[src/rtl/data_mem_arbiter.sv]
// Round-robin arbiter for a single-port data memory shared by two requesters.
// gnt one cycle after req is sampled, read data/rvalid one cycle later; req must be held until gnt.
module data_mem_arbiter #(
  parameter int AW = 8,
  parameter int DW = 8
) (
  input  logic          clk,
  input  logic          rst,
  input  logic          req0,
  input  logic          we0,
  input  logic [AW-1:0] addr0,
  input  logic [DW-1:0] wdata0,
  input  logic          req1,
  input  logic          we1,
  input  logic [AW-1:0] addr1,
  input  logic [DW-1:0] wdata1,
  output logic          gnt0,
  output logic          gnt1,
  output logic          rvalid0,
  output logic          rvalid1,
  output logic [DW-1:0] rdata,
  output logic          busy,
  output logic [AW-1:0] mem_address,
  output logic [DW-1:0] mem_write_data,
  output logic          mem_wren,
  input  logic [DW-1:0] mem_read_data
);

  typedef enum logic {IDLE, ACC} state_t;

  state_t state, state_nxt;
  logic   grant_vld;
  logic   win_sel;
  logic   last_winner;
  logic   cmd_we;
  logic   cmd_port;

  always_ff @(posedge clk) begin
    if (rst) state <= IDLE;
    else     state <= state_nxt;
  end

  always_comb begin
    state_nxt = state;
    grant_vld = 1'b0;
    // On a tie the port that did not win last time goes first.
    if (req0 && req1) win_sel = ~last_winner;
    else              win_sel = req1;
    case (state)
      IDLE: begin
        if (req0 || req1) begin
          state_nxt = ACC;
          grant_vld = 1'b1;
        end
      end
      ACC:     state_nxt = IDLE;
      default: state_nxt = IDLE;
    endcase
  end

  always_ff @(posedge clk) begin
    if (rst) begin
      gnt0           <= 1'b0;
      gnt1           <= 1'b0;
      rvalid0        <= 1'b0;
      rvalid1        <= 1'b0;
      rdata          <= '0;
      mem_address    <= '0;
      mem_write_data <= '0;
      last_winner    <= 1'b1;
      cmd_we         <= 1'b0;
      cmd_port       <= 1'b0;
    end else begin
      gnt0    <= 1'b0;
      gnt1    <= 1'b0;
      rvalid0 <= 1'b0;
      rvalid1 <= 1'b0;
      if (grant_vld) begin
        last_winner    <= win_sel;
        cmd_port       <= win_sel;
        cmd_we         <= win_sel ? we1 : we0;
        mem_address    <= win_sel ? addr1 : addr0;
        mem_write_data <= win_sel ? wdata1 : wdata0;
        gnt0           <= ~win_sel;
        gnt1           <= win_sel;
      end
      if (state == ACC && !cmd_we) begin
        rdata   <= mem_read_data;
        rvalid0 <= ~cmd_port;
        rvalid1 <= cmd_port;
      end
    end
  end

  assign busy = (state == ACC);
  // rst gates the strobe directly so a reset landing mid-access drops the write.
  assign mem_wren = (state == ACC) ? ~(cmd_we & ~rst) : 1'b1;

endmodule

[config.mk]
export PLATFORM = ihp-sg13g2
export DESIGN_NAME = data_mem_arbiter
export DESIGN_NICKNAME = d
export VERILOG_FILES = /design/src/rtl/data_mem_arbiter.sv
export SDC_FILE = /design/constraint.sdc
export NUM_CORES = 1
export LEC_CHECK = 0
export BUFFER_PORTS_ARGS = -buffer_cell sg13g2_buf_2
export CAP_MARGIN = 0
export CORE_MARGIN = 35
export CORE_UTILIZATION = 50
export CTS_BUF_LIST = sg13g2_buf_16
export DETAILED_ROUTE_END_ITERATION = 16
export GPL_ROUTABILITY_DRIVEN = 0
export PLACE_DENSITY = 0.84
export SYNTH_ARGS = -nofsm -noshare
export SYNTH_HDL_FRONTEND = slang
export SYNTH_SLANG_ARGS = --single-unit
[constraint.sdc]
create_clock -name clk -period 0.85 [get_ports clk]
set_input_delay 0.17 -clock clk [delete_from_list [all_inputs] [get_ports clk]]
set_output_delay 0.17 -clock clk [all_outputs]
set_load 0.1 [all_outputs]
=== After elaboration in Yosys (flattened, before gate mapping) ===
Index checks and enable logic that the tools add are counted.

* Bits in registers: 32
* Input bits: 46
* Output and inout port bits: 30
* Logic and storage cells: 34

* Mux-type cells: 8
* Bitwise logic cells: 9
* Reduce and logical (&&, ||, !) cells: 6

{| class="wikitable"
|+ Operator list
! operator !! number
|-
| $mux W8 || 2
|-
| $not A1 Y1 || 8
|-
| $mux W1 || 5
|-
| $reduce_or A2 Y1 || 2
|-
| $logic_and A1 B1 Y1 || 2
|-
| $pmux W1 S2 || 1
|-
| $and A1 B1 Y1 || 1
|-
| $logic_not A1 Y1 || 1
|-
| $logic_or A1 B1 Y1 || 1
|}

=== Depth between registers and ports, before layout ===
Gate-level depths: netlist of the first run.

* Word-level depth: 5
* Depth in mapped cells: 5
* Gate-level depth less buffers: 3

=== Least setup slack after synthesis of the first run ===
Ideal clock, no wire load.

* Path kind: register to output
* Start: reg state (netlist: busy)
* End: out mem_wren
* Data arrival time: 1415 ps
* Data required time: 680 ps
* Slack: -735 ps
* Stages on the path, launching flop included: 3
* Path buffers: 1
* Cells stage by stage: dfrbpq_1 buf_4 nand3b_1

* Longest elaborated chain between the ends: 1

{| class="wikitable"
|+ Ends and longest elaborated chain
! element !! line !! source
|-
| from (decl) || 31 || <nowiki>state_t state, state_nxt;</nowiki>
|-
| from (signal assigned) || 40 || <nowiki>else state <= state_nxt;</nowiki>
|-
| $mux W1 || 97 || <nowiki>assign mem_wren = (state == ACC) ? ~(cmd_we & ~rst) : 1'b1;</nowiki>
|-
| to (decl) || 25 || <nowiki>output logic mem_wren,</nowiki>
|}

No other way between the ends.

=== Worst setup path in the final report of the first run ===
* Start: reg cmd_we
* End: out mem_wren

* Longest elaborated chain between the ends: 3

{| class="wikitable"
|+ Ends and longest elaborated chain
! element !! line !! source
|-
| from (decl) || 35 || <nowiki>logic cmd_we;</nowiki>
|-
| from (signal assigned) || 81 || <nowiki>cmd_we <= win_sel ? we1 : we0;</nowiki>
|-
| $and A1 B1 Y1 || 97 ||
|-
| $not A1 Y1 || 97 ||
|-
| $mux W1 || 97 ||
|}

No other way between the ends.

==> results of run 1 <==
## worst reg2reg max path, stage by stage (launching register included)
cell and delay (ns):
dfrbpq_2 0.19, nand2_2 0.11, buf_8 0.12, a221oi_1 0.18
a221oi_1 0.12
## flip-flops by register name (all words and copies together), names as in the netlist
register and count:
gnt0 1, rvalid1 1, gnt1 1, mem_write_data 8, rdata 8, cmd_we 1
mem_address 8, rvalid0 1, last_winner 1, cmd_port 1, busy 1
## metal layers
layer / vias to the layer above / wire (µm) / part of all wire (%)
Metal1: 947 / - / -
Metal2: 917 / 5400 / 54
Metal3: 119 / 3830 / 38
Metal4: 2 / 745 / 7.4
Metal5: - / 36 / 0.36
## final timing paths
check,to,start,slack (ns),cells past startpoint
worst max-delay path,mem_wren,cmd_we$_SDFFE_PP0P_,-0.03,2
worst min-delay path,rdata[7]$_SDFFE_PP0P_,mem_read_data[7],0.18,3
worst max register to register,mem_write_data[4]$_SDFFE_PP0P_,last_winner$_SDFFE_PP1P_,0,4
worst min register to register,rvalid0$_SDFF_PP0_,cmd_port$_SDFFE_PP0P_,0.29,1
## per-stage QoR
| step | setup WS (ns) | cells | utilization, % | area, µm² | power (mW) |
|---|---|---|---|---|---|
| after floorplan | -0.476 | 214 | - | 3460 | 2.91 |
| after global placement | -0.0181 | 306 | 70.0 | 4220 | 3.12 |
| after detailed placement | -0.0344 | 306 | 70.0 | 4220 | 3.13 |
| after CTS | -0.0396 | 325 | 78.0 | 4700 | 5.30 |
| after global routing | -0.0605 | 331 | 79.3 | 4780 | 5.46 |
| final | -0.0265 | 331 | 79.3 | 4780 | 5.32 |
## cell families (layout without fill, tap and decap cells)
kind of cell / Yosys count / in the layout / synth area share (%)
buf+inv: 39 / 156 / 14.3
compound gates: 63 / 63 / 23.6
simple gates: 48 / 48 / 13.0
other cells: 1 / 32 / 0.226
flops: 32 / 32 / 48.9
## area by class of cell
type / instances / share of cell area (%)
sequential: 32 / 32.9
timing repair buffer: 119 / 25.6
multi-input combinational: 111 / 24.7
clock buffer: 9 / 8.55
tie: 32 / 4.86
inverter: 21 / 2.51
clock inverter: 7 / 0.798
## power breakdown
group / switching, mW / internal, mW
sequential: 0.0409 / 2.18
clock: 0.581 / 1.56
combinational: 0.651 / 0.301
## cells in the final DEF, fill, tap and decap left out
cell type and instances:
a21oi_1 9, a221oi_1 34, and2_1 17, and2_2 1
buf_1 21, buf_16 11, buf_2 86, buf_4 4
buf_8 6, dfrbpq_1 29, dfrbpq_2 3, inv_1 25
inv_2 3, nand2_1 14, nand2_2 3, nand2b_1 1
nand3_1 1, nand3b_1 3, nor2_1 4, nor2b_2 1
nor3_1 3, o21ai_1 20, tiehi 32
## timing repair
action / in CTS / in global routing
setup buffers: 3 / 6
pin swaps: 3 / 5
setup endpoints to repair: 6 / 26
gates resized for setup: 5 / 10
==> flow_metrics.tcl, run 1 <==
set metrics [dict create \
    status "finished, violations left" \
    violations "setup timing" \
    power_density_nw_per_um2 1110 \
    grt_usage_pct 5.68 \
    drv_fanout 0 \
    skew_ns 0.00456 \
    grt-ovfl-total 0 \
    critical_path.top_delay_family "flip-flops" \
    cts_hold_buf 0 \
    num_rows 20 \
    firstDrtPassIters 4 \
    required_ns 0.68 \
    vias_per_cell 6.00 \
    fillCellCount 220 \
    cts_buffers 9 \
    relSlewSlack_pct 90.9 \
    cp.arrival_ns 0.71 \
    timing.final.ws_setup_ns -0.0265 \
    critPathLaunchType "register" \
    top_usage_layer "Metal2" \
    period_needed_ns 0.876 \
    ant_nets 0 \
    end_kind "output pin" \
    antenna_found_initial 0 \
    slowest_stage "dfrbpq_2" \
    syn_area_per_cell_um2 17.5 \
    drt_wl_total_um 10000 \
    fmax_ghz 1.14 \
    drc 0 \
    metal3_usage_pct 7.85 \
    setup_violations 2 \
    grt_pass1_vias 1848 \
    clockBufferDepth 2 \
    multi_input_area_um2 1180 \
    antenna_cells 0 \
    path_clk_slew_ns 0.02 \
    dieWidth_um 150 \
    drv_cap 0 \
    synth_area_um2 3210 \
    yosysTopAreaCellShare_pct 48.9 \
    worst_pin_slew_ns 0.227 \
    min_path_type "in2reg" \
    synth_ff_type "dfrbpq_1" \
    drt-initial-drc-count 232 \
    cts_sinks 32 \
    grt_first_pass_wirelength_um 13600 \
    io_buffers 75 \
    ios 76 \
    ys_types 19 \
    whs_ns 0.177 \
    setup_tns_ns -0.0306 \
    use_metal4_pct 0.201 \
    htreeDepth 3 \
    post-route-period-util_pct 103 \
    cp_num_buf_inv 1 \
    crit_type "reg2out" \
    hold_viol_final 0 \
    crit_fanout 4 \
    maxSlewViolCount 0 \
    cts_tree "done" \
    ys_ff_latch 32 \
    yosysTopAreaCell "dfrbpq_1" \
    regArea_um2 1570 \
    num_vias 1985 \
    p_leak_nw 126 \
    place_hpwl_um 7220 \
    dieHeight_um 150 \
    crit_chain "nand3b_1 -> buf_16" \
    cts-root-buf "buf_16" \
    rsz0062_at_grt "yes" \
    use_metal2_pct 15.6 \
    yosys_warnings 1 \
    dieArea_um2 22500 \
    drt-wirelength-per-cell_um 30.3 \
    taps 0 \
    netlist_top_cells_count "34 x a221oi_1, 32 x dfrbpq_1, 20 x o21ai_1" \
    initial_core_util_pct 53.2 \
    grt_max_degree 9 \
    clkLatencyLatePin_ns 0.16 \
    critPathMaxStageDelay_ns 0.20 \
    synth_most_common_cell "a221oi_1" \
    ir_worst_vdd_mv 6.07 \
    coreArea_um2 6020 \
    area_growth_syn_to_layout_pct 49.0 \
    drive_gt1_share_pct 35.6 \
    fin_nets 372 \
    synth_area_leaders "dfrbpq_1 49%, a221oi_1 15%, buf_8 8.1%, o21ai_1 5.7%, and2_1 5.1%" \
    ys_seq_area_share_pct 48.9 \
    postSynthCellCount 183 \
]
Power figures use the tool's default switching activity.
==> run 2, diff against run 1 <==
--- a/config.mk
+++ b/config.mk
@@ -7,6 +7,7 @@
 export LEC_CHECK = 0
 export BUFFER_PORTS_ARGS = -buffer_cell sg13g2_buf_2
 export CAP_MARGIN = 0
+export CORE_ASPECT_RATIO = 1.25
 export CORE_MARGIN = 35
 export CORE_UTILIZATION = 50
 export CTS_BUF_LIST = sg13g2_buf_16
==> run 2 against run 1 <==
  * The flow still finishes with violations (setup timing)
  * Cell area is 2.1% lower
  * Non-clock buffer count is 8 lower
  * Register-to-register slack hardly changed
  * Hold slack better by 0.0055 ns
  * Highest routed layer is now Metal4
==> flow_metrics.tcl, run 2 (same netlist as run 1, synthesis figures left out) <==
set metrics [dict create \
    cts_hold_buf 0 \
    initial_core_util_pct 53.9 \
    antenna_cells 0 \
    layout_common_cells "81 x buf_2, 34 x a221oi_1, 32 x tiehi" \
    clkPwrFrac_pct 40.3 \
    drt_wl_total_um 8830 \
    firstDrtPassIters 4 \
    coreArea_um2 5950 \
    period_needed_ns 0.850 \
    cts_sinks 32 \
    num_vias 1728 \
    status "finished, violations left" \
    grt_usage_pct 5.28 \
    drv_cap 0 \
    drt-wirelength-per-cell_um 27.3 \
    grt_first_pass_wirelength_um 12900 \
    violations "setup timing" \
    timing.final.ws_setup_ns -0.000425 \
    crit_fanout 6 \
    use_metal2_pct 14.5 \
    ios 76 \
    post-route-util_pct 78.6 \
    placed_cell_area_um2 4150 \
    reg_top3 "mem_address (8), mem_write_data (8), rdata (8)" \
    use_metal4_pct 0 \
    ir_worst_vdd_mv 12.4 \
    htreeDepth 3 \
    maxSlewViolCount 0 \
    fin_nets 364 \
    grt_max_degree 9 \
    drt-initial-drc-count 197 \
    intPower_mw 4.02 \
    grt-ovfl-total 0 \
    switching_share_pct 23.3 \
    critPathLaunchType "register" \
    io_buffers 75 \
    finish.instance_area_um2 4670 \
    ant_nets 0 \
    metal3_usage_pct 7.27 \
    power_density_nw_per_um2 1120 \
    crit_type "reg2out" \
    top_usage_layer "Metal2" \
    cts-root-buf "buf_16" \
    post-route-period-util_pct 100 \
    grt_pass1_vias 1785 \
    seq_power_share_pct 42.4 \
    fmax_ghz 1.18 \
    place_hpwl_um 7170 \
    setup_violations 1 \
    area_growth_syn_to_layout_pct 45.8 \
    cts_buffers 9 \
    min_path_type "in2reg" \
    dieHeight_um 160 \
    final_common_cell "buf_2" \
    p_comb_share_pct 17.3 \
    num_rows 22 \
    vias_per_cell 5.35 \
    skew_ns 0.00282 \
    relSlewSlack_pct 91.0 \
    p_sw_mw 1.22 \
    rsz0062_at_grt "yes" \
    required_ns 0.68 \
    drc 0 \
    clockBufferDepth 2 \
    fin_total_pwr_mw 5.25 \
    cts_tree "done" \
    dieArea_um2 22600 \
    p_leak_nw 120 \
    clkLatencyLatePin_ns 0.16 \
    drv_fanout 0 \
    end_kind "output pin" \
    path_clk_slew_ns 0.02 \
    taps 0 \
    cp.arrival_ns 0.68 \
    worst_pin_slew_ns 0.227 \
    dieWidth_um 142 \
    fillCellCount 247 \
    antenna_found_initial 0 \
    hold_viol_final 0 \
    drive_gt1_share_pct 35.0 \
]
-- run 2: routing by layer --
layer / vias to the layer above / wire, µm / part of all wire, %
Metal4: 0 / 232 / 2.6
Metal1: 932 / - / -
Metal2: 753 / 5190 / 59
Metal5: - / 0 / 0
Metal3: 43 / 3410 / 39
-- run 2: worst paths after layout --
kind | startpoint | cells after the start | end | slack [ns]
max | busy$_SDFF_PP0_ | 2 | mem_wren | -0.0004
min | mem_read_data[1] | 3 | rdata[1]$_SDFFE_PP0P_ | 0.18
min reg2reg | cmd_port$_SDFFE_PP0P_ | 1 | rvalid0$_SDFF_PP0_ | 0.28
max reg2reg | last_winner$_SDFFE_PP1P_ | 5 | mem_write_data[5]$_SDFFE_PP0P_ | -0.0004
-- run 2: power groups by stage --
stage	registers, mW	logic [mW]	clock network (mW)
after floorplan	2.59	0.319	0
after global placement	2.23	0.863	0
after detailed placement	2.24	0.879	0
after CTS	2.22	0.895	2.14
after global routing	2.23	0.965	2.20
final	2.22	0.906	2.12
-- run 2: stage by stage --
stage          hold slack [ns]  cells  setup slack [ns]   TNS [ns]
2_1_floorplan            0.253    214            -0.476     -0.706
4_1_cts                  0.170    321           -0.0215    -0.0215
3_5_place_dp             0.270    301           -0.0701     -0.586
5_1_grt                  0.179    323           -0.0406    -0.0944
6_report                 0.182    323         -0.000425  -0.000425
3_3_place_gp             0.263    301           -0.0304    -0.0811
-- run 2: timing repair --
item                                    in CTS  in global routing
cloned                                       0                  0
pin swaps                                    1                  4
hold endpoints to repair                     0                  0
endpoints found under the setup margin      11                 19
setup buffers                                4                  2
gates resized for setup                      4                  5
-- run 2: area by class of cell --
class	instances	area, µm²	share of cell area, %
flip-flops and latches	32	1570	33.7
multi-input cells	111	1180	25.2
repair buffers	111	1120	24.0
clock buffers	9	408	8.73
tie cells	32	232	4.97
inverters	21	120	2.56
clock inverters	7	38.1	0.815
-- run 2: worst max-delay path, stage by stage (launching register included) --
cell	delay (ns)
dfrbpq_2	0.21
nand3b_1	0.17
buf_16	0.14
==> run 3, diff against run 2 <==
--- a/config.mk
+++ b/config.mk
@@ -5,6 +5,7 @@
 export SDC_FILE = /design/constraint.sdc
 export NUM_CORES = 1
 export LEC_CHECK = 0
+export ABC_AREA = 1
 export BUFFER_PORTS_ARGS = -buffer_cell sg13g2_buf_2
 export CAP_MARGIN = 0
 export CORE_ASPECT_RATIO = 1.25
@@ -13,7 +14,7 @@
 export CTS_BUF_LIST = sg13g2_buf_16
 export DETAILED_ROUTE_END_ITERATION = 16
 export GPL_ROUTABILITY_DRIVEN = 0
-export PLACE_DENSITY = 0.84
+export PLACE_DENSITY = 0.85
 export SYNTH_ARGS = -nofsm -noshare
 export SYNTH_HDL_FRONTEND = slang
 export SYNTH_SLANG_ARGS = --single-unit
==> run 3 against run 2 <==
  * The run now ends clean
  * Clock skew hardly changed
  * Die area is 0.88% lower
  * Setup slack better by 0.013 ns
  * Non-clock buffer count is 2 lower
  * Clock power hardly changed
  * Via count is 8.3% lower
  * Clock-buffer cell count stayed put
  * Global-route usage is 0.29 points lower
  * Register-to-register slack better by 0.04 ns
  * Cell area is 0.54% higher
  * Combinational power is 9.6% higher
  * Critical endpoint unchanged
==> flow_metrics.tcl, run 3 <==
set metrics [dict create \
    status "finished clean" \
    netlist_top_cells_count "32 x dfrbpq_1, 25 x nand2_2, 24 x o21ai_1" \
    taps 0 \
    drc 0 \
    multi_input_area_um2 1290 \
    antenna_cells 0 \
    grt_usage_pct 4.99 \
    synthMuxAreaShare_pct 0 \
    cts_hold_buf 0 \
    area_growth_syn_to_layout_pct 49.0 \
    post-route-util_pct 80.1 \
    whs_ns 0.175 \
    dp_cells 311 \
    synth_comb_area_leader "simple AND/OR/NAND/NOR gates" \
    grt_first_pass_wirelength_um 12000 \
    cts-root-buf "buf_16" \
    drt-metal2-wl_um 4720 \
    synth_area_leaders "dfrbpq_1 50%, nand2_2 8.6%, o21ai_1 6.9%, nand3_1 6.0%, nor2b_2 5.6%" \
    layout_common_cells "80 x buf_2, 32 x tiehi, 29 x dfrbpq_1" \
    timing.final.ws_setup_ns 0.0122 \
    crit_fanout 5 \
    cp.arrival_ns 0.67 \
    dieWidth_um 141 \
    ff2ff_path_depth 5 \
    ir_worst_vdd_mv 12.5 \
    clockBufferDepth 2 \
    wl_metal4_um 59 \
    worst_pin_slew_ns 0.230 \
    grt_pass1_vias 1716 \
    end_kind "output pin" \
    cts_sinks 32 \
    drv_fanout 0 \
    dieArea_um2 22400 \
    min_path_cells 3 \
    ios 76 \
    coreArea_um2 5870 \
    drt-wirelength-per-cell_um 24.6 \
    regArea_um2 1570 \
    place_hpwl_um 6810 \
    drt-initial-drc-count 90 \
    post-route-period-util_pct 98.6 \
    layout.cells.non_filler 336 \
    synth_ff_type "dfrbpq_1" \
    required_ns 0.68 \
    dp_slack_ns -0.0563 \
    fin_nets 377 \
    final_common_cell "buf_2" \
    synth-simple-area-share_pct 31.4 \
    grt_max_degree 9 \
    clkLatencyLatePin_ns 0.16 \
    critPathMaxStageDelay_ns 0.20 \
    ys_types 19 \
    wl_metal3_um 3480 \
    htreeDepth 3 \
    p_leak_nw 115 \
    power_density_nw_per_um2 1140 \
    synth_compound_area_share_pct 9.49 \
    syn_area_per_cell_um2 16.6 \
    critPathLaunchType "register" \
    num_vias 1585 \
    postSynthCellCount 190 \
    fmax_ghz 1.19 \
    drive_gt1_share_pct 45.5 \
    firstDrtPassIters 4 \
    period_needed_ns 0.838 \
    synth_most_common_cell "dfrbpq_1" \
    yosysTopAreaCellShare_pct 49.7 \
    crit_chain "nand3_1 -> buf_16" \
    fillCellCount 251 \
    antenna_found_initial 0 \
    initial_core_util_pct 53.7 \
    relSlewSlack_pct 90.8 \
    crit_type "reg2out" \
    slowest_stage "dfrbpq_2" \
    vias_per_cell 4.72 \
    synth_area_um2 3150 \
    num_rows 22 \
    maxSlewViolCount 0 \
    cts_buffers 9 \
    rsz0062_at_grt "yes" \
    synth_xor_area_share_pct 0 \
    setup_violations 0 \
    path_clk_slew_ns 0.02 \
    ys_seq_area_share_pct 49.7 \
    setup_tns_ns 0 \
    drt_wl_total_um 8250 \
    ant_nets 0 \
    yosysTopAreaCell "dfrbpq_1" \
    io_buffers 75 \
    skew_ns 0.00325 \
    hold_viol_final 0 \
    dieHeight_um 159 \
    reg_top3 "mem_address (8), mem_write_data (8), rdata (8)" \
    min_path_type "in2reg" \
    drv_cap 0 \
    grt-ovfl-total 0 \
    cts_tree "done" \
    ys_ff_latch 32 \
    yosys_warnings 1 \
]
## run 3: changes by cell type after synthesis, sizes merged, moves of 3 or more
cell / before / now
nand2: 17 / 39
nand3b: 3 / 0
o21ai: 20 / 24
and2: 18 / 0
nor2b: 1 / 16
nand3: 1 / 21
a221oi: 34 / 0
inv: 21 / 14
buf: 18 / 10
nor2: 4 / 20
## run 3: report_power, final
part / total [mW] / internal [mW] / switching (mW)
Sequential: 2.25 / 2.20 / 0.0464
Clock: 2.13 / 1.56 / 0.567
Combinational: 0.993 / 0.307 / 0.685
Total: 5.37 / 4.07 / 1.30
## run 3: what timing repair did
action                                  in CTS  in global routing
endpoints found under the setup margin       1                 20
pin swaps                                    1                  5
setup buffers                                2                  7
resized for setup                            1                  7
## run 3: logic make-up (layout without fill, tap and decap cells)
kind of cell / Yosys count / count (layout)
buffers and inverters: 24 / 139
flip-flops: 32 / 32
other: 1 / 32
AO/OA/AOI/OAI: 33 / 33
AND/OR/NAND/NOR: 100 / 100
## run 3: through the flow
step | cell area [µm²] | total power [mW]
floorplan | 3410 | 2.99
global placement | 4150 | 3.21
detailed placement | 4150 | 3.22
CTS | 4610 | 5.37
global route | 4700 | 5.52
finish | 4700 | 5.37
## run 3: layout make-up
class,instances,share of cell area (%)
clock buffers,9,8.69
inverters,14,1.62
clock inverters,7,0.811
repair buffers,109,22.9
tie cells,32,4.94
flip-flops and latches,32,33.5
multi-input cells,133,27.5
## run 3: per-layer routing
layer   vias to the layer above  GRT usage, %  part of all wire, %
Metal5                        -             0                    0
Metal4                        0             0                 0.71
Metal3                       14          7.59                   42
Metal2                      674          12.8                   57
Metal1                      897             -                    -
## run 3: critical path: cells and delay by family, from the launching register on
kind | cells | cell delay [ns]
AND/OR/NAND/NOR | 1 | 0.17
buffers and inverters | 1 | 0.14
flip-flops | 1 | 0.20
## run 3: path summary, 6_finish.rpt
check | startpoint | to | slack, ns
worst max-delay path | busy$_SDFF_PP0_ | mem_wren | 0.01
worst min-delay path | mem_read_data[0] | rdata[0]$_SDFFE_PP0P_ | 0.17
worst max register to register | busy$_SDFF_PP0_ | rdata[4]$_SDFFE_PP0P_ | 0.04
worst min register to register | cmd_port$_SDFFE_PP0P_ | rvalid0$_SDFF_PP0_ | 0.30
